**src/rtl/add8_eval_pkg.sv**
```systemverilog
// ---------------------------------------------------------------------------
// add8_eval_pkg
//
// Purpose : Shared definitions for the approximate-adder error monitor:
//           FSM state encoding, pipeline depth and helper functions that
//           derive datapath / accumulator widths from W (operand width) and
//           NLOG (log2 of the maximum run length).
//
// Contents:
//   mon_state_t  - monitor FSM states (IDLE, RUN, DRAIN, DONE)
//   PIPE_DEPTH   - cycles from an accepted vector to its effect on the
//                  statistic outputs
//   sum_w        - exact sum width              (W+1)
//   diff_w       - signed difference width      (W+2)
//   sq_w         - squared error width          (2(W+1))
//   pc_w         - per-vector popcount width    (enough for 0..W+1)
//   cnt_w        - run-length / error counter   (NLOG+1)
//   abs_acc_w    - |error| accumulator          (W+1+NLOG)
//   sq_acc_w     - error^2 accumulator          (2(W+1)+NLOG)
//   hd_acc_w     - Hamming-distance accumulator (NLOG+5, sized for W=8)
// ---------------------------------------------------------------------------
package add8_eval_pkg;

   typedef enum logic [1:0] {
      ST_IDLE  = 2'd0,
      ST_RUN   = 2'd1,
      ST_DRAIN = 2'd2,
      ST_DONE  = 2'd3
   } mon_state_t;

   localparam int PIPE_DEPTH = 3;

   function automatic int sum_w(input int w);
      return w + 1;
   endfunction

   function automatic int diff_w(input int w);
      return w + 2;
   endfunction

   function automatic int sq_w(input int w);
      return 2 * (w + 1);
   endfunction

   // A (w+1)-bit xor can have up to w+1 ones, so w+2 distinct values.
   function automatic int pc_w(input int w);
      return $clog2(w + 2);
   endfunction

   function automatic int cnt_w(input int nlog);
      return nlog + 1;
   endfunction

   function automatic int abs_acc_w(input int w, input int nlog);
      return w + 1 + nlog;
   endfunction

   function automatic int sq_acc_w(input int w, input int nlog);
      return 2 * (w + 1) + nlog;
   endfunction

   function automatic int hd_acc_w(input int nlog);
      return nlog + 5;
   endfunction

endpackage

```
**src/rtl/add8_err_calc.sv**
```systemverilog
// ---------------------------------------------------------------------------
// add8_err_calc
//
// Purpose : First two pipeline stages of the error monitor.
//           S1 registers the exact sum S = A + B and the signed difference
//           D = O - S. S2 registers |D|, D^2, popcount(O xor S) and a
//           nonzero-error flag. A valid bit travels alongside the data.
//
// Ports:
//   clk        in   clock, rising edge
//   rst        in   synchronous active-high reset (clears valid bits)
//   in_valid   in   a vector is transferred this cycle
//   a, b       in   W-bit operands
//   o          in   W+1-bit approximate result
//   s1_valid   out  stage-1 holds a vector (used by the drain logic)
//   out_valid  out  stage-2 holds a vector; outputs below are meaningful
//   err_flag   out  O != A+B
//   abs_err    out  |O - (A+B)|
//   sq_err     out  (O - (A+B))^2
//   hd         out  popcount(O xor (A+B))
// ---------------------------------------------------------------------------
module add8_err_calc
   import add8_eval_pkg::*;
#(
   parameter int W = 8
) (
   input  logic                  clk,
   input  logic                  rst,
   input  logic                  in_valid,
   input  logic [W-1:0]          a,
   input  logic [W-1:0]          b,
   input  logic [W:0]            o,
   output logic                  s1_valid,
   output logic                  out_valid,
   output logic                  err_flag,
   output logic [W:0]            abs_err,
   output logic [2*W+1:0]        sq_err,
   output logic [pc_w(W)-1:0]    hd
);

   localparam int SUM_W  = sum_w(W);
   localparam int DIFF_W = diff_w(W);
   localparam int SQ_W   = sq_w(W);
   localparam int PC_W   = pc_w(W);

   // ------------------------------------------------------------------
   // Stage 1: exact sum and signed difference
   // ------------------------------------------------------------------
   logic [SUM_W-1:0]         sum_c;
   logic signed [DIFF_W-1:0] diff_c;

   assign sum_c  = {1'b0, a} + {1'b0, b};
   assign diff_c = $signed({1'b0, o}) - $signed({1'b0, sum_c});

   logic                     s1_valid_reg;
   logic [SUM_W-1:0]         s1_sum_reg;
   logic [SUM_W-1:0]         s1_o_reg;
   logic signed [DIFF_W-1:0] s1_diff_reg;

   always_ff @(posedge clk) begin
      if (rst) begin
         s1_valid_reg <= 1'b0;
         s1_sum_reg   <= '0;
         s1_o_reg     <= '0;
         s1_diff_reg  <= '0;
      end else begin
         s1_valid_reg <= in_valid;
         // Data registers only load on a real transfer so that garbage on
         // the input bus during stalls never reaches the datapath.
         if (in_valid) begin
            s1_sum_reg  <= sum_c;
            s1_o_reg    <= o;
            s1_diff_reg <= diff_c;
         end
      end
   end

   // ------------------------------------------------------------------
   // Stage 2: magnitude, square, Hamming distance, error flag
   // ------------------------------------------------------------------
   // |D| never exceeds 2^(W+1)-1, so two's-complement negation of the low
   // SUM_W bits is exact; the sign bit only selects the branch.
   logic [SUM_W-1:0] abs_c;
   logic [SQ_W-1:0]  sq_c;
   logic [SUM_W-1:0] xor_c;
   logic             nz_c;

   assign abs_c = s1_diff_reg[DIFF_W-1] ? (~s1_diff_reg[SUM_W-1:0] + 1'b1)
                                        : s1_diff_reg[SUM_W-1:0];
   assign sq_c  = {{SUM_W{1'b0}}, abs_c} * {{SUM_W{1'b0}}, abs_c};
   assign xor_c = s1_o_reg ^ s1_sum_reg;
   assign nz_c  = |s1_diff_reg;

   // Popcount as a running-sum chain over the xor bits.
   logic [PC_W-1:0] pc_chain [0:SUM_W];
   assign pc_chain[0] = '0;

   generate
      for (genvar gi = 0; gi < SUM_W; gi++) begin : g_popcount
         assign pc_chain[gi+1] = pc_chain[gi] + PC_W'(xor_c[gi]);
      end
   endgenerate

   logic             s2_valid_reg;
   logic [SUM_W-1:0] s2_abs_reg;
   logic [SQ_W-1:0]  s2_sq_reg;
   logic [PC_W-1:0]  s2_pc_reg;
   logic             s2_nz_reg;

   always_ff @(posedge clk) begin
      if (rst) begin
         s2_valid_reg <= 1'b0;
         s2_abs_reg   <= '0;
         s2_sq_reg    <= '0;
         s2_pc_reg    <= '0;
         s2_nz_reg    <= 1'b0;
      end else begin
         s2_valid_reg <= s1_valid_reg;
         if (s1_valid_reg) begin
            s2_abs_reg <= abs_c;
            s2_sq_reg  <= sq_c;
            s2_pc_reg  <= pc_chain[SUM_W];
            s2_nz_reg  <= nz_c;
         end
      end
   end

   assign s1_valid  = s1_valid_reg;
   assign out_valid = s2_valid_reg;
   assign err_flag  = s2_nz_reg;
   assign abs_err   = s2_abs_reg;
   assign sq_err    = s2_sq_reg;
   assign hd        = s2_pc_reg;

endmodule

```
**src/rtl/add8_err_monitor.sv**
```systemverilog
// ---------------------------------------------------------------------------
// add8_err_monitor
//
// Purpose : Collects error statistics for an approximate W-bit adder.
//           For each transferred vector (A, B, O) the exact sum A+B is
//           compared with O and the run accumulates: number of erroneous
//           vectors, sum of |error|, sum of error^2, worst-case |error|
//           and total Hamming distance. A run of num_vectors vectors is
//           started with start; done pulses once all results are in.
//
// Ports:
//   clk          in   clock, rising edge
//   rst          in   synchronous active-high reset, aborts any run
//   start        in   begin a run (honoured in IDLE or DONE only)
//   num_vectors  in   run length, sampled on an accepted start (0..2^NLOG)
//   in_valid     in   vector present on A/B/O
//   in_ready     out  vector accepted this cycle if in_valid
//   A, B         in   operands
//   O            in   approximate sum
//   busy         out  run in progress (RUN or DRAIN)
//   done         out  one-cycle pulse on entering DONE
//   err_count    out  vectors with O != A+B
//   sum_abs_err  out  sum of |O-(A+B)|
//   sum_sq_err   out  sum of (O-(A+B))^2
//   wce          out  largest |O-(A+B)| in the run
//   hd_total     out  sum of popcount(O xor (A+B))
// ---------------------------------------------------------------------------
module add8_err_monitor
   import add8_eval_pkg::*;
#(
   parameter int W    = 8,
   parameter int NLOG = 16
) (
   input  logic                      clk,
   input  logic                      rst,
   input  logic                      start,
   input  logic [NLOG:0]             num_vectors,
   input  logic                      in_valid,
   output logic                      in_ready,
   input  logic [W-1:0]              A,
   input  logic [W-1:0]              B,
   input  logic [W:0]                O,
   output logic                      busy,
   output logic                      done,
   output logic [NLOG:0]             err_count,
   output logic [W+NLOG:0]           sum_abs_err,
   output logic [2*(W+1)+NLOG-1:0]   sum_sq_err,
   output logic [W:0]                wce,
   output logic [NLOG+4:0]           hd_total
);

   localparam int CNT_W     = cnt_w(NLOG);
   localparam int SUM_W     = sum_w(W);
   localparam int SQ_W      = sq_w(W);
   localparam int PC_W      = pc_w(W);
   localparam int ABS_ACC_W = abs_acc_w(W, NLOG);
   localparam int SQ_ACC_W  = sq_acc_w(W, NLOG);
   localparam int HD_ACC_W  = hd_acc_w(NLOG);

   // ------------------------------------------------------------------
   // Control state
   // ------------------------------------------------------------------
   mon_state_t       state_reg, state_next;
   logic [CNT_W-1:0] remaining_reg, remaining_next;
   logic             done_reg, done_next;
   logic             clear_stats;
   logic             transfer;

   // Pipeline status from the calc stages
   logic             s1_valid;
   logic             s2_valid;
   logic             s2_err;
   logic [SUM_W-1:0] s2_abs;
   logic [SQ_W-1:0]  s2_sq;
   logic [PC_W-1:0]  s2_pc;

   assign in_ready = (state_reg == ST_RUN) && (remaining_reg != '0);
   assign transfer = in_valid && in_ready;
   assign busy     = (state_reg == ST_RUN) || (state_reg == ST_DRAIN);
   assign done     = done_reg;

   // ------------------------------------------------------------------
   // Datapath stages S1-S2
   // ------------------------------------------------------------------
   add8_err_calc #(
      .W (W)
   ) u_calc (
      .clk       (clk),
      .rst       (rst),
      .in_valid  (transfer),
      .a         (A),
      .b         (B),
      .o         (O),
      .s1_valid  (s1_valid),
      .out_valid (s2_valid),
      .err_flag  (s2_err),
      .abs_err   (s2_abs),
      .sq_err    (s2_sq),
      .hd        (s2_pc)
   );

   // ------------------------------------------------------------------
   // FSM
   // ------------------------------------------------------------------
   always_ff @(posedge clk) begin
      if (rst) begin
         state_reg     <= ST_IDLE;
         remaining_reg <= '0;
         done_reg      <= 1'b0;
      end else begin
         state_reg     <= state_next;
         remaining_reg <= remaining_next;
         done_reg      <= done_next;
      end
   end

   always_comb begin
      state_next     = state_reg;
      remaining_next = remaining_reg;
      done_next      = 1'b0;
      clear_stats    = 1'b0;

      case (state_reg)
         ST_IDLE, ST_DONE: begin
            if (start) begin
               clear_stats    = 1'b1;
               remaining_next = num_vectors;
               state_next     = (num_vectors == '0) ? ST_DRAIN : ST_RUN;
            end
         end
         ST_RUN: begin
            if (transfer) begin
               remaining_next = remaining_reg - CNT_W'(1);
               if (remaining_reg == CNT_W'(1)) begin
                  state_next = ST_DRAIN;
               end
            end
         end
         ST_DRAIN: begin
            // S3 absorbs whatever sits in S2 on this same edge, so once S1
            // is empty the last result lands exactly as DONE is entered.
            if (!s1_valid) begin
               state_next = ST_DONE;
               done_next  = 1'b1;
            end
         end
         default: begin
            state_next = ST_IDLE;
         end
      endcase
   end

   // ------------------------------------------------------------------
   // Stage S3: accumulators. Widths cover 2^NLOG worst-case vectors, so
   // plain wrap-free addition suffices.
   // ------------------------------------------------------------------
   logic [CNT_W-1:0]     err_count_reg;
   logic [ABS_ACC_W-1:0] sum_abs_reg;
   logic [SQ_ACC_W-1:0]  sum_sq_reg;
   logic [SUM_W-1:0]     wce_reg;
   logic [HD_ACC_W-1:0]  hd_total_reg;

   always_ff @(posedge clk) begin
      if (rst || clear_stats) begin
         err_count_reg <= '0;
         sum_abs_reg   <= '0;
         sum_sq_reg    <= '0;
         wce_reg       <= '0;
         hd_total_reg  <= '0;
      end else if (s2_valid) begin
         err_count_reg <= err_count_reg + CNT_W'(s2_err);
         sum_abs_reg   <= sum_abs_reg + ABS_ACC_W'(s2_abs);
         sum_sq_reg    <= sum_sq_reg + SQ_ACC_W'(s2_sq);
         hd_total_reg  <= hd_total_reg + HD_ACC_W'(s2_pc);
         if (s2_abs > wce_reg) begin
            wce_reg <= s2_abs;
         end
      end
   end

   assign err_count   = err_count_reg;
   assign sum_abs_err = sum_abs_reg;
   assign sum_sq_err  = sum_sq_reg;
   assign wce         = wce_reg;
   assign hd_total    = hd_total_reg;

endmodule
```
**config.mk**
```make
export PLATFORM = asap7
export DESIGN_NAME = add8_err_monitor
export DESIGN_NICKNAME = d
export VERILOG_FILES = /design/src/rtl/add8_eval_pkg.sv /design/src/rtl/add8_err_calc.sv /design/src/rtl/add8_err_monitor.sv
export SDC_FILE = /design/constraint.sdc
export NUM_CORES = 1
export LEC_CHECK = 0
export ABC_CLOCK_PERIOD_IN_PS = 1800
export BUFFER_PORTS_ARGS = -buffer_cell BUFx4_ASAP7_75t_R
export CORE_MARGIN = 1
export CORE_UTILIZATION = 50
export CORNER = TC
export DETAILED_ROUTE_END_ITERATION = 10
export PLACE_DENSITY = 0.71
export SLEW_MARGIN = 20
export SYNTH_ARGS = -nofsm -noshare
export SYNTH_HDL_FRONTEND = slang
export SYNTH_SLANG_ARGS = --single-unit
```
**constraint.sdc**
```tcl
# times in ps, capacitances in fF
create_clock -name clk -period 1800 [get_ports clk]
set_input_delay 90 -clock clk [delete_from_list [all_inputs] [get_ports clk]]
set_output_delay 90 -clock clk [all_outputs]
set_load 5 [all_outputs]
```
=== Word-level counts from Yosys, hierarchy flattened ===
Index checks and enable logic that the tools add are counted.

* Add/subtract/negate cells: 16
* $mul: 1
* Magnitude comparators: 1
* Equality and inequality tests: 8
* Multiplexer cells: 13
* Bitwise operators: 3
* Reduce and logical (&&, ||, !) cells: 14

{| class="wikitable"
|+ Operators by type and width
! operator !! count
|-
| $add A34 B18 Y34 || 1
|-
| $mux W17 || 2
|-
| $pmux W17 S2 || 1
|-
| $add A4 B1 Y4 || 7
|-
| $add A25 B9 Y25 || 1
|-
| $add A21 B4 Y21 || 1
|-
| $mul A9 B9 Y18 || 1
|-
| $add A17 B1 Y17 || 1
|-
| $eq A17 B1 Y1 const B || 1
|-
| $logic_not A17 Y1 || 1
|-
| $reduce_bool A17 Y1 || 1
|-
| $sub A17 B1 Y17 const B || 1
|-
| $mux W2 || 5
|-
| $reduce_or A10 Y1 || 1
|-
| $sub A9 B9 Y10 || 1
|-
| $add A8 B8 Y9 || 1
|-
| $add A9 B1 Y9 const B || 1
|-
| $gt A9 B9 Y1 || 1
|-
| $mux W9 || 1
|-
| $not A9 Y9 || 1
|-
| $xor A9 B9 Y9 || 1
|-
| $pmux W2 S3 || 1
|-
| $eq A2 B2 Y1 const B || 2
|-
| $ne A2 B1 Y1 const B || 2
|-
| other kinds (13) || 19
|}

* Bits in registers: 188
* Input bits: 46

=== Longest topological paths before layout ===
Gate-level depths: netlist (run 1).

* Depth after elaboration: 9
* Gate-level depth with buffers: 24
* Mapped depth without buffers: 21

=== By module ===
From an unflattened synthesis (run 1), not the netlist that was laid out.

* Cell total of the unflattened synthesis: 1,620
* Area total of the unflattened synthesis: 198.580 sq um

{| class="wikitable"
|+ By module, submodules not included
! module !! times used !! cells each !! area each (sq um) !! seq. area each (sq um)
|-
| add8_err_monitor || 1 || 982 || 119.687 || 36.742
|-
| add8_err_calc || 1 || 638 || 78.892 || 17.496
|}

=== Least setup slack after synthesis (run 1) ===
No wires, ideal clock.

* Kind: register -> register
* Start point: register u_calc.s1_diff_reg[0]
* End point: register u_calc.s2_sq_reg[11] (netlist: u_calc.sq_err[11])
* Library setup time: 6.8 ps
* Arrival: 846.5 ps
* Data required time: 1,793.2 ps
* Path slack: 946.8 ps
* Cell stages (with the launch flop): 20
* Buffers on the path: 2
* Period minus slack after synthesis: 853.2 ps
* Cells stage by stage: DFFHQNx1 BUFx3 AND5x1 AO21x1 XNOR2x2 BUFx2 NAND2x1 FAx1 FAx1 INVx1 FAx1 INVx1 FAx1 INVx1 OA211x2 NOR2x1 AND4x1 AO221x1 XNOR2x2 OA211x2

* Longest elaborated chain between the ends: 4

{| class="wikitable"
|+ RTL lines
! what !! line !! RTL
|-
| start: declaration || add8_err_calc.sv:58 || <nowiki>logic signed [DIFF_W-1:0] s1_diff_reg;</nowiki>
|-
| start signal: assignment || add8_err_calc.sv:73 || <nowiki>s1_diff_reg <= diff_c;</nowiki>
|-
| $not A9 Y9 || add8_err_calc.sv:88 || <nowiki>assign abs_c = s1_diff_reg[DIFF_W-1] ? (~s1_diff_reg[SUM_W-1:0] + 1'b1)</nowiki>
|-
| $add A9 B1 Y9 || add8_err_calc.sv:88 ||
|-
| $mux W9 * || add8_err_calc.sv:88 ||
|-
| $mul A9 B9 Y18 * || add8_err_calc.sv:90 || <nowiki>assign sq_c = {{SUM_W{1'b0}}, abs_c} * {{SUM_W{1'b0}}, abs_c};</nowiki>
|-
| end signal: assignment || add8_err_calc.sv:121 || <nowiki>s2_sq_reg <= sq_c;</nowiki>
|-
| end: declaration || add8_err_calc.sv:106 || <nowiki>logic [SQ_W-1:0] s2_sq_reg;</nowiki>
|}

Mark *: on every way between the ends. The rest lies on a longest branch, timed or not.
A chain may end at the register's enable or synchronous reset.

=== Worst setup path in the final report (run 1) ===
* Start point: register u_calc.s1_diff_reg[1]
* End point: register u_calc.s2_sq_reg[11] (netlist: u_calc.sq_err[11])

The elaborated chain is that of the path after synthesis.

==> results_dict.tcl, run 1 <==
set metrics [dict create \
    status "completed" \
    first_global_vias 11274 \
    path_buf_inv 3 \
    vdd_drop_max_v 0.0009281 \
    grt_pass1_wl_mm 5.443 \
    synth_top_area_frac 0.3040 \
    antennaDiodeCount 0 \
    start_util 0.5081 \
    arrival_ps 1031 \
    cts_setup_buffers 0 \
    ys_async_sr_fraction 0 \
    grt_max_degree 82 \
    leakage_nw 201.5 \
    cp.required_ps 1880 \
    vias_per_cell 7.288 \
    fin_worst_skew_ps 7.054 \
    syn_nets 1524 \
    clk_latency_ps 89 \
    routabilityCongestion 0.5756 \
    nets 1623 \
    drv_cap 0 \
    drv_slew 0 \
    tns_ps 0 \
    yosysWarnings 1 \
    cts.path.max_buffers 2 \
    r2r_slack_ps 849 \
    ctsResizeCount 0 \
    crit_chain "AND4x1 > AOI21x1 > XNOR2x2 > NAND2x1 > FAx1 > FAx1 > INVx1 > FAx1 > INVx1 > FAx1 > INVx1 > OA211x2 > NOR2x1 > AND4x1 > AO221x1 > XNOR2x2 > OA211x2" \
    synth_common_cells "209 x INVx1, 186 x DFFHQNx1, 129 x NAND2x1" \
    largest_reg_flops 34 \
    m2Wirelength_mm 1.366 \
    postRouteAntennaNets 0 \
    relSlewSlack 0.2698 \
    setup_viol 0 \
    yosys_most_used_dff "DFFHQNx1" \
    min_path_type "input port to flip-flop" \
    stdcell_count 1686 \
    root_buffer "BUFx4" \
    core-area_um2 351.1 \
    clk_pin_slew_ps 19 \
    finalWirelength_mm 3.325 \
    drt_first_iter_violations 288 \
    yosysUniqueCellTypes 47 \
    die_h_um 20.89 \
    drtPass1Iterations 4 \
    crit_family "adder cells" \
    synth_top_area_cell "DFFHQNx1" \
    synth.most_common_cell "INVx1" \
    crit_path_end_kind "flip-flop" \
    track_usage 0.09401 \
    finalHoldViolCount 0 \
    rsz0062_at_grt "no" \
    htree_levels 4 \
    placed_cells 1652 \
    nFillCells 1890 \
    tightestPinTransition_ps 233.7 \
    dpl.hpwl_mm 2.538 \
    cp-start-kind "flip-flop" \
    syn_inst 1436 \
    io-pin-count 155 \
    fin_crit_sh 0.5281 \
    cts_sinks 186 \
    yosysSeqAreaShare 0.3040 \
    avgRoutedWirePerCell_um 1.972 \
    hold_buffers 0 \
    synth_seq_cells 186 \
    fmax_mhz 1052 \
    dr_wl_m3_mm 1.619 \
    slowest_stage "FAx1" \
    avgSynthCellArea_um2 0.1242 \
    synth_top_cells_by_area "DFFHQNx1 30%, XNOR2x2 6.8%, NAND2x1 6.3%" \
    drive_above_1_share 0.3643 \
    drc 0 \
    cpPeakStageDelay_ps 132 \
    cts_made_buffers 17 \
    crit_fanout 13 \
    route.m4.wl_um 268 \
    route.vias.total 12287 \
    finalPower_uw 432.8 \
    die_area_um2 436.3 \
    timing.final.crit_period_ps 950.6 \
    row_count 69 \
    power.density_nw_per_um2 2172 \
    cts_tree "done" \
    fp.dieW_um 20.89 \
    worstSetupPathType "flip-flop to flip-flop" \
    port_buffers 154 \
    area_growth_pct 11.68 \
    syn_area_um2 178.4 \
    cpMostUsedCell "FAx1" \
    overflow 0 \
]
[cell type report]
class	count	area [µm²]	share of cell area
Clock buffer	21	4.418	0.02218
Clock inverter	11	2.129	0.01069
Inverter	209	9.142	0.04589
Multi-Input combinational cell	961	108.9	0.5466
Sequential cell	186	54.25	0.2723
Tap cell	138	4.024	0.02020
Timing Repair Buffer	160	16.36	0.08211
[worst paths after layout]
kind,cells after the start,to,from
worst min-delay path,2,remaining_reg[15],rst
worst max-delay path,17,u_calc.sq_err[11],u_calc.s1_diff_reg[1]
worst min register to register,1,u_calc.s1_sum_reg[6],u_calc.s1_sum_reg[6]
worst max register to register,17,u_calc.sq_err[11],u_calc.s1_diff_reg[1]
[routing by layer]
metal,track usage,part of all wire,vias to the layer above
M7,0,0,-
M4,0.02483,0.081,91
M2,0.2260,0.41,6720
M1,-,-,4890
M6,0,0,0
M5,0.01831,0.021,0
M3,0.1877,0.49,586
[cell families after synthesis]
family / count (synthesis) / share of synthesized area
buffers and inverters: 289 / 0.08549
DFF: 186 / 0.3040
adders and majority gates: 87 / 0.08116
AOI/OAI and AO/OA: 288 / 0.1896
and+or+nand+nor: 478 / 0.2423
xor gates and xnor gates: 108 / 0.09734
[placed cells by master, fill, tap and decap left out, drive strengths merged, types with 44 or more instances in the layout]
| master | Yosys | routed |
|---|---|---|
| AND2 | 64 | 64 |
| OA211 | 63 | 63 |
| XNOR2 | 78 | 78 |
| OR3 | 65 | 65 |
| MAJ | 45 | 45 |
| AND3 | 114 | 114 |
| BUF | 80 | 181 |
| NAND2 | 129 | 129 |
| INV | 209 | 216 |
| AO21 | 64 | 64 |
| DFFHQN | 186 | 186 |
| OR2 | 44 | 44 |
| OAI21 | 45 | 45 |
[per-stage QoR]
step / instance area (µm²) / utilization / hold WS (ps) / setup WS, ps
6_report: 199.2 / 0.5674 / 37.80 / 849.4
5_1_grt: 199.2 / 0.5674 / 32.85 / 808.9
4_1_cts: 198.9 / 0.5666 / 35.45 / 850.3
3_5_place_dp: 192.4 / 0.5479 / 60.96 / 858.5
3_3_place_gp: 192.4 / 0.5479 / 60.22 / 872.8
2_1_floorplan: 178.4 / - / 58.50 / 946.8
[where the power goes]
part           switching, mW  internal [mW]  leakage (nW)
Sequential            0.0141          0.139          40.9
Clock                 0.0528         0.0559          8.43
Combinational         0.0922         0.0785           152
Total                  0.159          0.274           202
Power figures use the tool's default switching activity.
==> run 2, diff against run 1 <==
Settings changed: ABC_CLOCK_PERIOD_IN_PS 1800 to 910.
Clock period 1800 ps to 910 ps, I/O delays scaled along.
==> run 2 against run 1 <==
Core utilization rose by 0.82 points. Combinational power is 100% higher. Critical path depth is 2 higher. Flip-flop and latch count unchanged. Sequential share of layout area shrank 0.39 points. Non-clock buffer count increased by 29. First-iteration DRC count grew 20%. Power up 100%.
==> results_dict.tcl, run 2 (synthesis results as in run 1) <==
set metrics [dict create \
    track_usage 0.09391 \
    nets 1652 \
    grt_pass1_wl_mm 5.482 \
    tns_ps 0 \
    drive_above_1_share 0.3756 \
    cp.required_ps 983 \
    cts.path.max_buffers 2 \
    rr_startpoint "u_calc.s1_diff_reg[2]" \
    final_cell_mix "209 x INVx1, 185 x DFFHQNx1, 155 x BUFx4, 129 x NAND2x1, 113 x AND3x1" \
    row_count 69 \
    fp.dieW_um 20.89 \
    status "completed" \
    arrival_ps 923 \
    finalHoldViolCount 0 \
    grt_max_degree 82 \
    r2r_slack_ps 59 \
    finalWirelength_mm 3.355 \
    layout_commonest_cell "INVx1" \
    fin_worst_skew_ps 7.230 \
    largest_reg_flops 34 \
    overflow 0 \
    final_util 0.5756 \
    die_area_um2 436.3 \
    drt_first_iter_violations 346 \
    r2r_cells 19 \
    setup_viol 0 \
    cp-start-kind "flip-flop" \
    vdd_drop_max_v 0.001666 \
    dpl.hpwl_mm 2.546 \
    root_buffer "BUFx4" \
    first_global_vias 11403 \
    fmax_mhz 1175 \
    drtPass1Iterations 4 \
    tightestPinTransition_ps 235.2 \
    min_path_type "input port to flip-flop" \
    drv_slew 0 \
    cts_sinks 186 \
    area_growth_pct 13.30 \
    power.density_nw_per_um2 4380 \
    relSlewSlack 0.2650 \
    regToRegEndpoint "u_calc.sq_err[12]" \
    die_h_um 20.89 \
    port_buffers 154 \
    core-area_um2 351.1 \
    start_util 0.5081 \
    drc 0 \
    htree_levels 4 \
    timing.final.crit_period_ps 850.8 \
    holdPathEnd "remaining_reg[8]" \
    io-pin-count 155 \
    postRouteAntennaNets 0 \
    worstSetupPathType "flip-flop to flip-flop" \
    routabilityCongestion 0.5722 \
    cts_tree "done" \
    crit_path_end_kind "flip-flop" \
    avgRoutedWirePerCell_um 1.957 \
    holdPathStages 4 \
    antennaDiodeCount 0 \
    route.vias.total 12407 \
    clk_pin_slew_ps 19 \
    hp-start "num_vectors[8]" \
    crit_fanout 9 \
    rsz0062_at_grt "no" \
    drv_cap 0 \
    clk_latency_ps 89 \
    fin_crit_sh 0.9349 \
    vias_per_cell 7.239 \
    ctsResizeCount 0 \
    nFillCells 1806 \
    leakage_nw 206.5 \
    cts_made_buffers 17 \
]
run 2: cell types whose count changed in the layout (fill, tap and decap cells not counted), sizes merged:
cell | previous run | this run
BUF | 181 | 213
INV | 216 | 213
CKINVDC | 4 | 3
run 2: how the worst max path moves through the flow:
stage                          start  slack (ps)                 to
3_5_place_dp   u_calc.s1_diff_reg[2]           9  u_calc.sq_err[11]
3_3_place_gp   u_calc.s1_diff_reg[2]          23  u_calc.sq_err[11]
4_1_cts        u_calc.s1_diff_reg[2]           2  u_calc.sq_err[11]
5_1_grt        u_calc.s1_diff_reg[2]          17  u_calc.sq_err[12]
6_report       u_calc.s1_diff_reg[2]          59  u_calc.sq_err[12]
2_1_floorplan  u_calc.s1_diff_reg[0]          57  u_calc.sq_err[11]
run 2: timing repair:
| action | 4_1_cts | 5_1_grt |
|---|---|---|
| endpoints found under the setup margin | 0 | 6 |
| hold buffers | 12 | 3 |
| setup buffers | 0 | 4 |
| hold endpoints to repair | 20 | 3 |
run 2: critical path, cell delays in order, from the launching register on:
cell	delay, ps
DFFHQNx1	74
AND4x1	73
OR3x2	43
NAND2x1	19
INVx1	18
NAND2x1	16
FAx1	103
INVx1	27
FAx1	51
NAND2x1	24
FAx1	78
INVx1	21
FAx1	51
FAx1	44
OA211x2	53
AO21x1	26
OA222x2	35
OR2x2	25
XNOR2x2	28
OA211x2	25
run 2: layout make-up:
class                           instances  area (µm²)  share of cell area
Clock inverter                          7       1.502            0.007430
Tap cell                              138       4.024             0.01991
Sequential cell                       186       54.25              0.2684
Timing Repair Buffer                  189       18.74             0.09270
Inverter                              209       9.142             0.04523
Clock buffer                           24       5.555             0.02749
Multi-Input combinational cell        961       108.9              0.5388
run 2: power by group:
part / switching, mW / internal (mW) / total [mW]
sequential: 0.0231 / 0.275 / 0.298
clock: 0.101 / 0.135 / 0.237
combinational: 0.189 / 0.161 / 0.350
total: 0.313 / 0.572 / 0.885
run 2: per-stage QoR:
| step | hold WS (ps) | setup slack (ps) | cells | power (mW) | area, µm² |
|---|---|---|---|---|---|
| after floorplan | 58.50 | 56.76 | 1436 | 0.6210 | 178.4 |
| final | 4.894 | 59.25 | 1714 | 0.8852 | 202.1 |
| after global placement | 60.11 | 23.37 | 1662 | 0.6507 | 193.3 |
| after CTS | 0.1678 | 1.577 | 1705 | 0.8848 | 201.2 |
| after global routing | 0.8092 | 17.25 | 1714 | 0.9123 | 202.1 |
| after detailed placement | 61.37 | 8.765 | 1662 | 0.6532 | 193.3 |
run 2: per-layer routing:
layer,vias to the layer above,wire length [µm],global-route usage
M7,-,0,0
M6,0,0,0
M5,0,59,0.01747
M4,80,252,0.02367
M3,549,1674,0.1929
M2,6831,1368,0.2211
M1,4947,-,-
==> run 3, diff against run 2 <==
Settings changed: CTS_BUF_LIST from default to BUFx2_ASAP7_75t_R, SKIP_CTS_REPAIR_TIMING from default to 1.
==> run 3 against run 2 <==
Hold slack better by 5.4 ps. Final cell count up 1.8%. Clock skew up 3.4 ps. First-iteration DRC count down 2.9%. Clock-buffer cell count down 7. Design area down 0.76%. Via count up 0.40%.
==> results_dict.tcl, run 3 (synthesis results as in run 1) <==
set metrics [dict create \
    core-area_um2 351.1 \
    cp-start-kind "flip-flop" \
    final_util 0.5713 \
    crit_family "adder cells" \
    die_h_um 20.89 \
    p_int_uw 465.1 \
    htree_levels 4 \
    leakage_nw 201.9 \
    grt_max_degree 82 \
    cts_sinks 186 \
    route.m4.wl_um 250 \
    fmax_mhz 1161 \
    nets 1683 \
    drt_first_iter_violations 336 \
    crit_fanout 9 \
    grt_pass1_wl_mm 5.416 \
    routabilityCongestion 0.5722 \
    track_usage 0.09270 \
    tns_ps 0 \
    io-pin-count 155 \
    slowest_stage "FAx1" \
    crit_chain "AND4x1 > OR3x2 > NAND2x1 > INVx1 > NAND2x1 > FAx1 > INVx1 > FAx1 > NAND2x1 > FAx1 > INVx1 > FAx1 > FAx1 > OA211x2 > AO21x1 > OA222x2 > OR2x2 > XNOR2x2 > OA211x2" \
    cpMostUsedCell "FAx1" \
    worstSetupPathType "flip-flop to flip-flop" \
    crit_path_end_kind "flip-flop" \
    seqPwrFrac 0.383 \
    stdcell_count 1745 \
    layout_commonest_cell "INVx1" \
    root_buffer "BUFx2" \
    dpl.hpwl_mm 2.546 \
    finalWirelength_mm 3.356 \
    path_buf_inv 3 \
    start_util 0.5081 \
    area_growth_pct 12.44 \
    dr_wl_m3_mm 1.676 \
    postRouteAntennaNets 0 \
    row_count 69 \
    arrival_ps 939 \
    route.vias.total 12457 \
    cpPeakStageDelay_ps 103 \
    m2Wirelength_mm 1.370 \
    min_path_type "input port to flip-flop" \
    hold_ws_ps 10.27 \
    status "completed" \
    avgRoutedWirePerCell_um 1.923 \
    tightestPinTransition_ps 232.7 \
    vdd_drop_max_v 0.001541 \
    clk_pin_slew_ps 54 \
    drc 0 \
    cts_made_buffers 17 \
    first_global_vias 11304 \
    cts.path.max_buffers 2 \
    die_area_um2 436.3 \
    drv_slew 0 \
    timing.final.crit_period_ps 861.3 \
    antennaDiodeCount 0 \
    p_sw_frac 0.3975 \
    finalHoldViolCount 0 \
    fp.dieW_um 20.89 \
    rsz0062_at_grt "no" \
    p_comb_frac 0.456 \
    largest_reg_flops 34 \
    setup_viol 0 \
    clkPwrFrac 0.161 \
    relSlewSlack 0.2729 \
    port_buffers 154 \
    fin_crit_sh 0.9465 \
    cp.required_ps 988 \
    clk_latency_ps 95 \
    overflow 0 \
    placed_cells 1662 \
    vias_per_cell 7.139 \
    drtPass1Iterations 4 \
    fin_worst_skew_ps 10.61 \
    drv_cap 0 \
    cts_tree "done" \
    netSwitchingPower_uw 306.9 \
    drive_above_1_share 0.3877 \
    final_cell_mix "209 x INVx1, 185 x DFFHQNx1, 154 x BUFx4, 129 x NAND2x1, 113 x AND3x1" \
    power.density_nw_per_um2 3850 \
]
run 3: cell types whose count changed in the layout (fill, tap and decap cells not counted):
cell    previous run  this run
BUFx2             15        63
INVx2              0         3
BUFx4f             2         0
BUFx10            17         0
INVx4              0         4
BUFx4            155       154
BUFx24             4         0
run 3: final cells by class:
class	instances	area, µm²
well taps	138	4.024
fillers	1832	150.5
clock inverters	14	2.027
flip-flops and latches	186	54.25
multi-input cells	961	108.9
inverters	209	9.142
repair buffers	220	21.00
clock buffers	17	1.239
run 3: power groups by stage:
stage               Clock (mW)  Combinational, mW  Sequential [mW]
floorplan                    0              0.321            0.300
global placement             0              0.343            0.308
detailed placement           0              0.345            0.308
CTS                      0.126              0.346            0.296
global route             0.133              0.369            0.298
finish                   0.124              0.352            0.296
run 3: per-layer routing:
metal  vias up  share of wire  global-route usage
M7           -              0                   0
M6           0              0                   0
M5           0          0.018             0.01644
M4          84          0.074             0.02555
M3         526           0.50              0.1886
M2        6839           0.41              0.2191
M1        5008              -                   -
run 3: worst min-delay path, delay by kind of cell:
kind / cells / cell delay (ps)
buf+inv: 2 / 39
compound gates: 1 / 22
simple gates: 1 / 21
run 3: path summary, 6_finish.rpt:
kind / startpoint / endpoint / slack [ps] / cells after the start
worst max-delay path: u_calc.s1_diff_reg[2] / u_calc.sq_err[12] / 49 / 19
worst min-delay path: start / sum_sq_err[7] / 10 / 4
worst max register to register: u_calc.s1_diff_reg[2] / u_calc.sq_err[12] / 49 / 19
worst min register to register: u_calc.s1_sum_reg[6] / u_calc.s1_sum_reg[6] / 60 / 1
run 3: metrics by stage:
step / total power, mW / setup WS, ps / instance area, µm²
floorplan: 0.6210 / 56.76 / 178.4
global placement: 0.6507 / 23.37 / 193.3
detailed placement: 0.6532 / 8.765 / 193.3
CTS: 0.7686 / 2.420 / 196.6
global route: 0.8005 / 8.720 / 200.6
finish: 0.7722 / 48.68 / 200.6
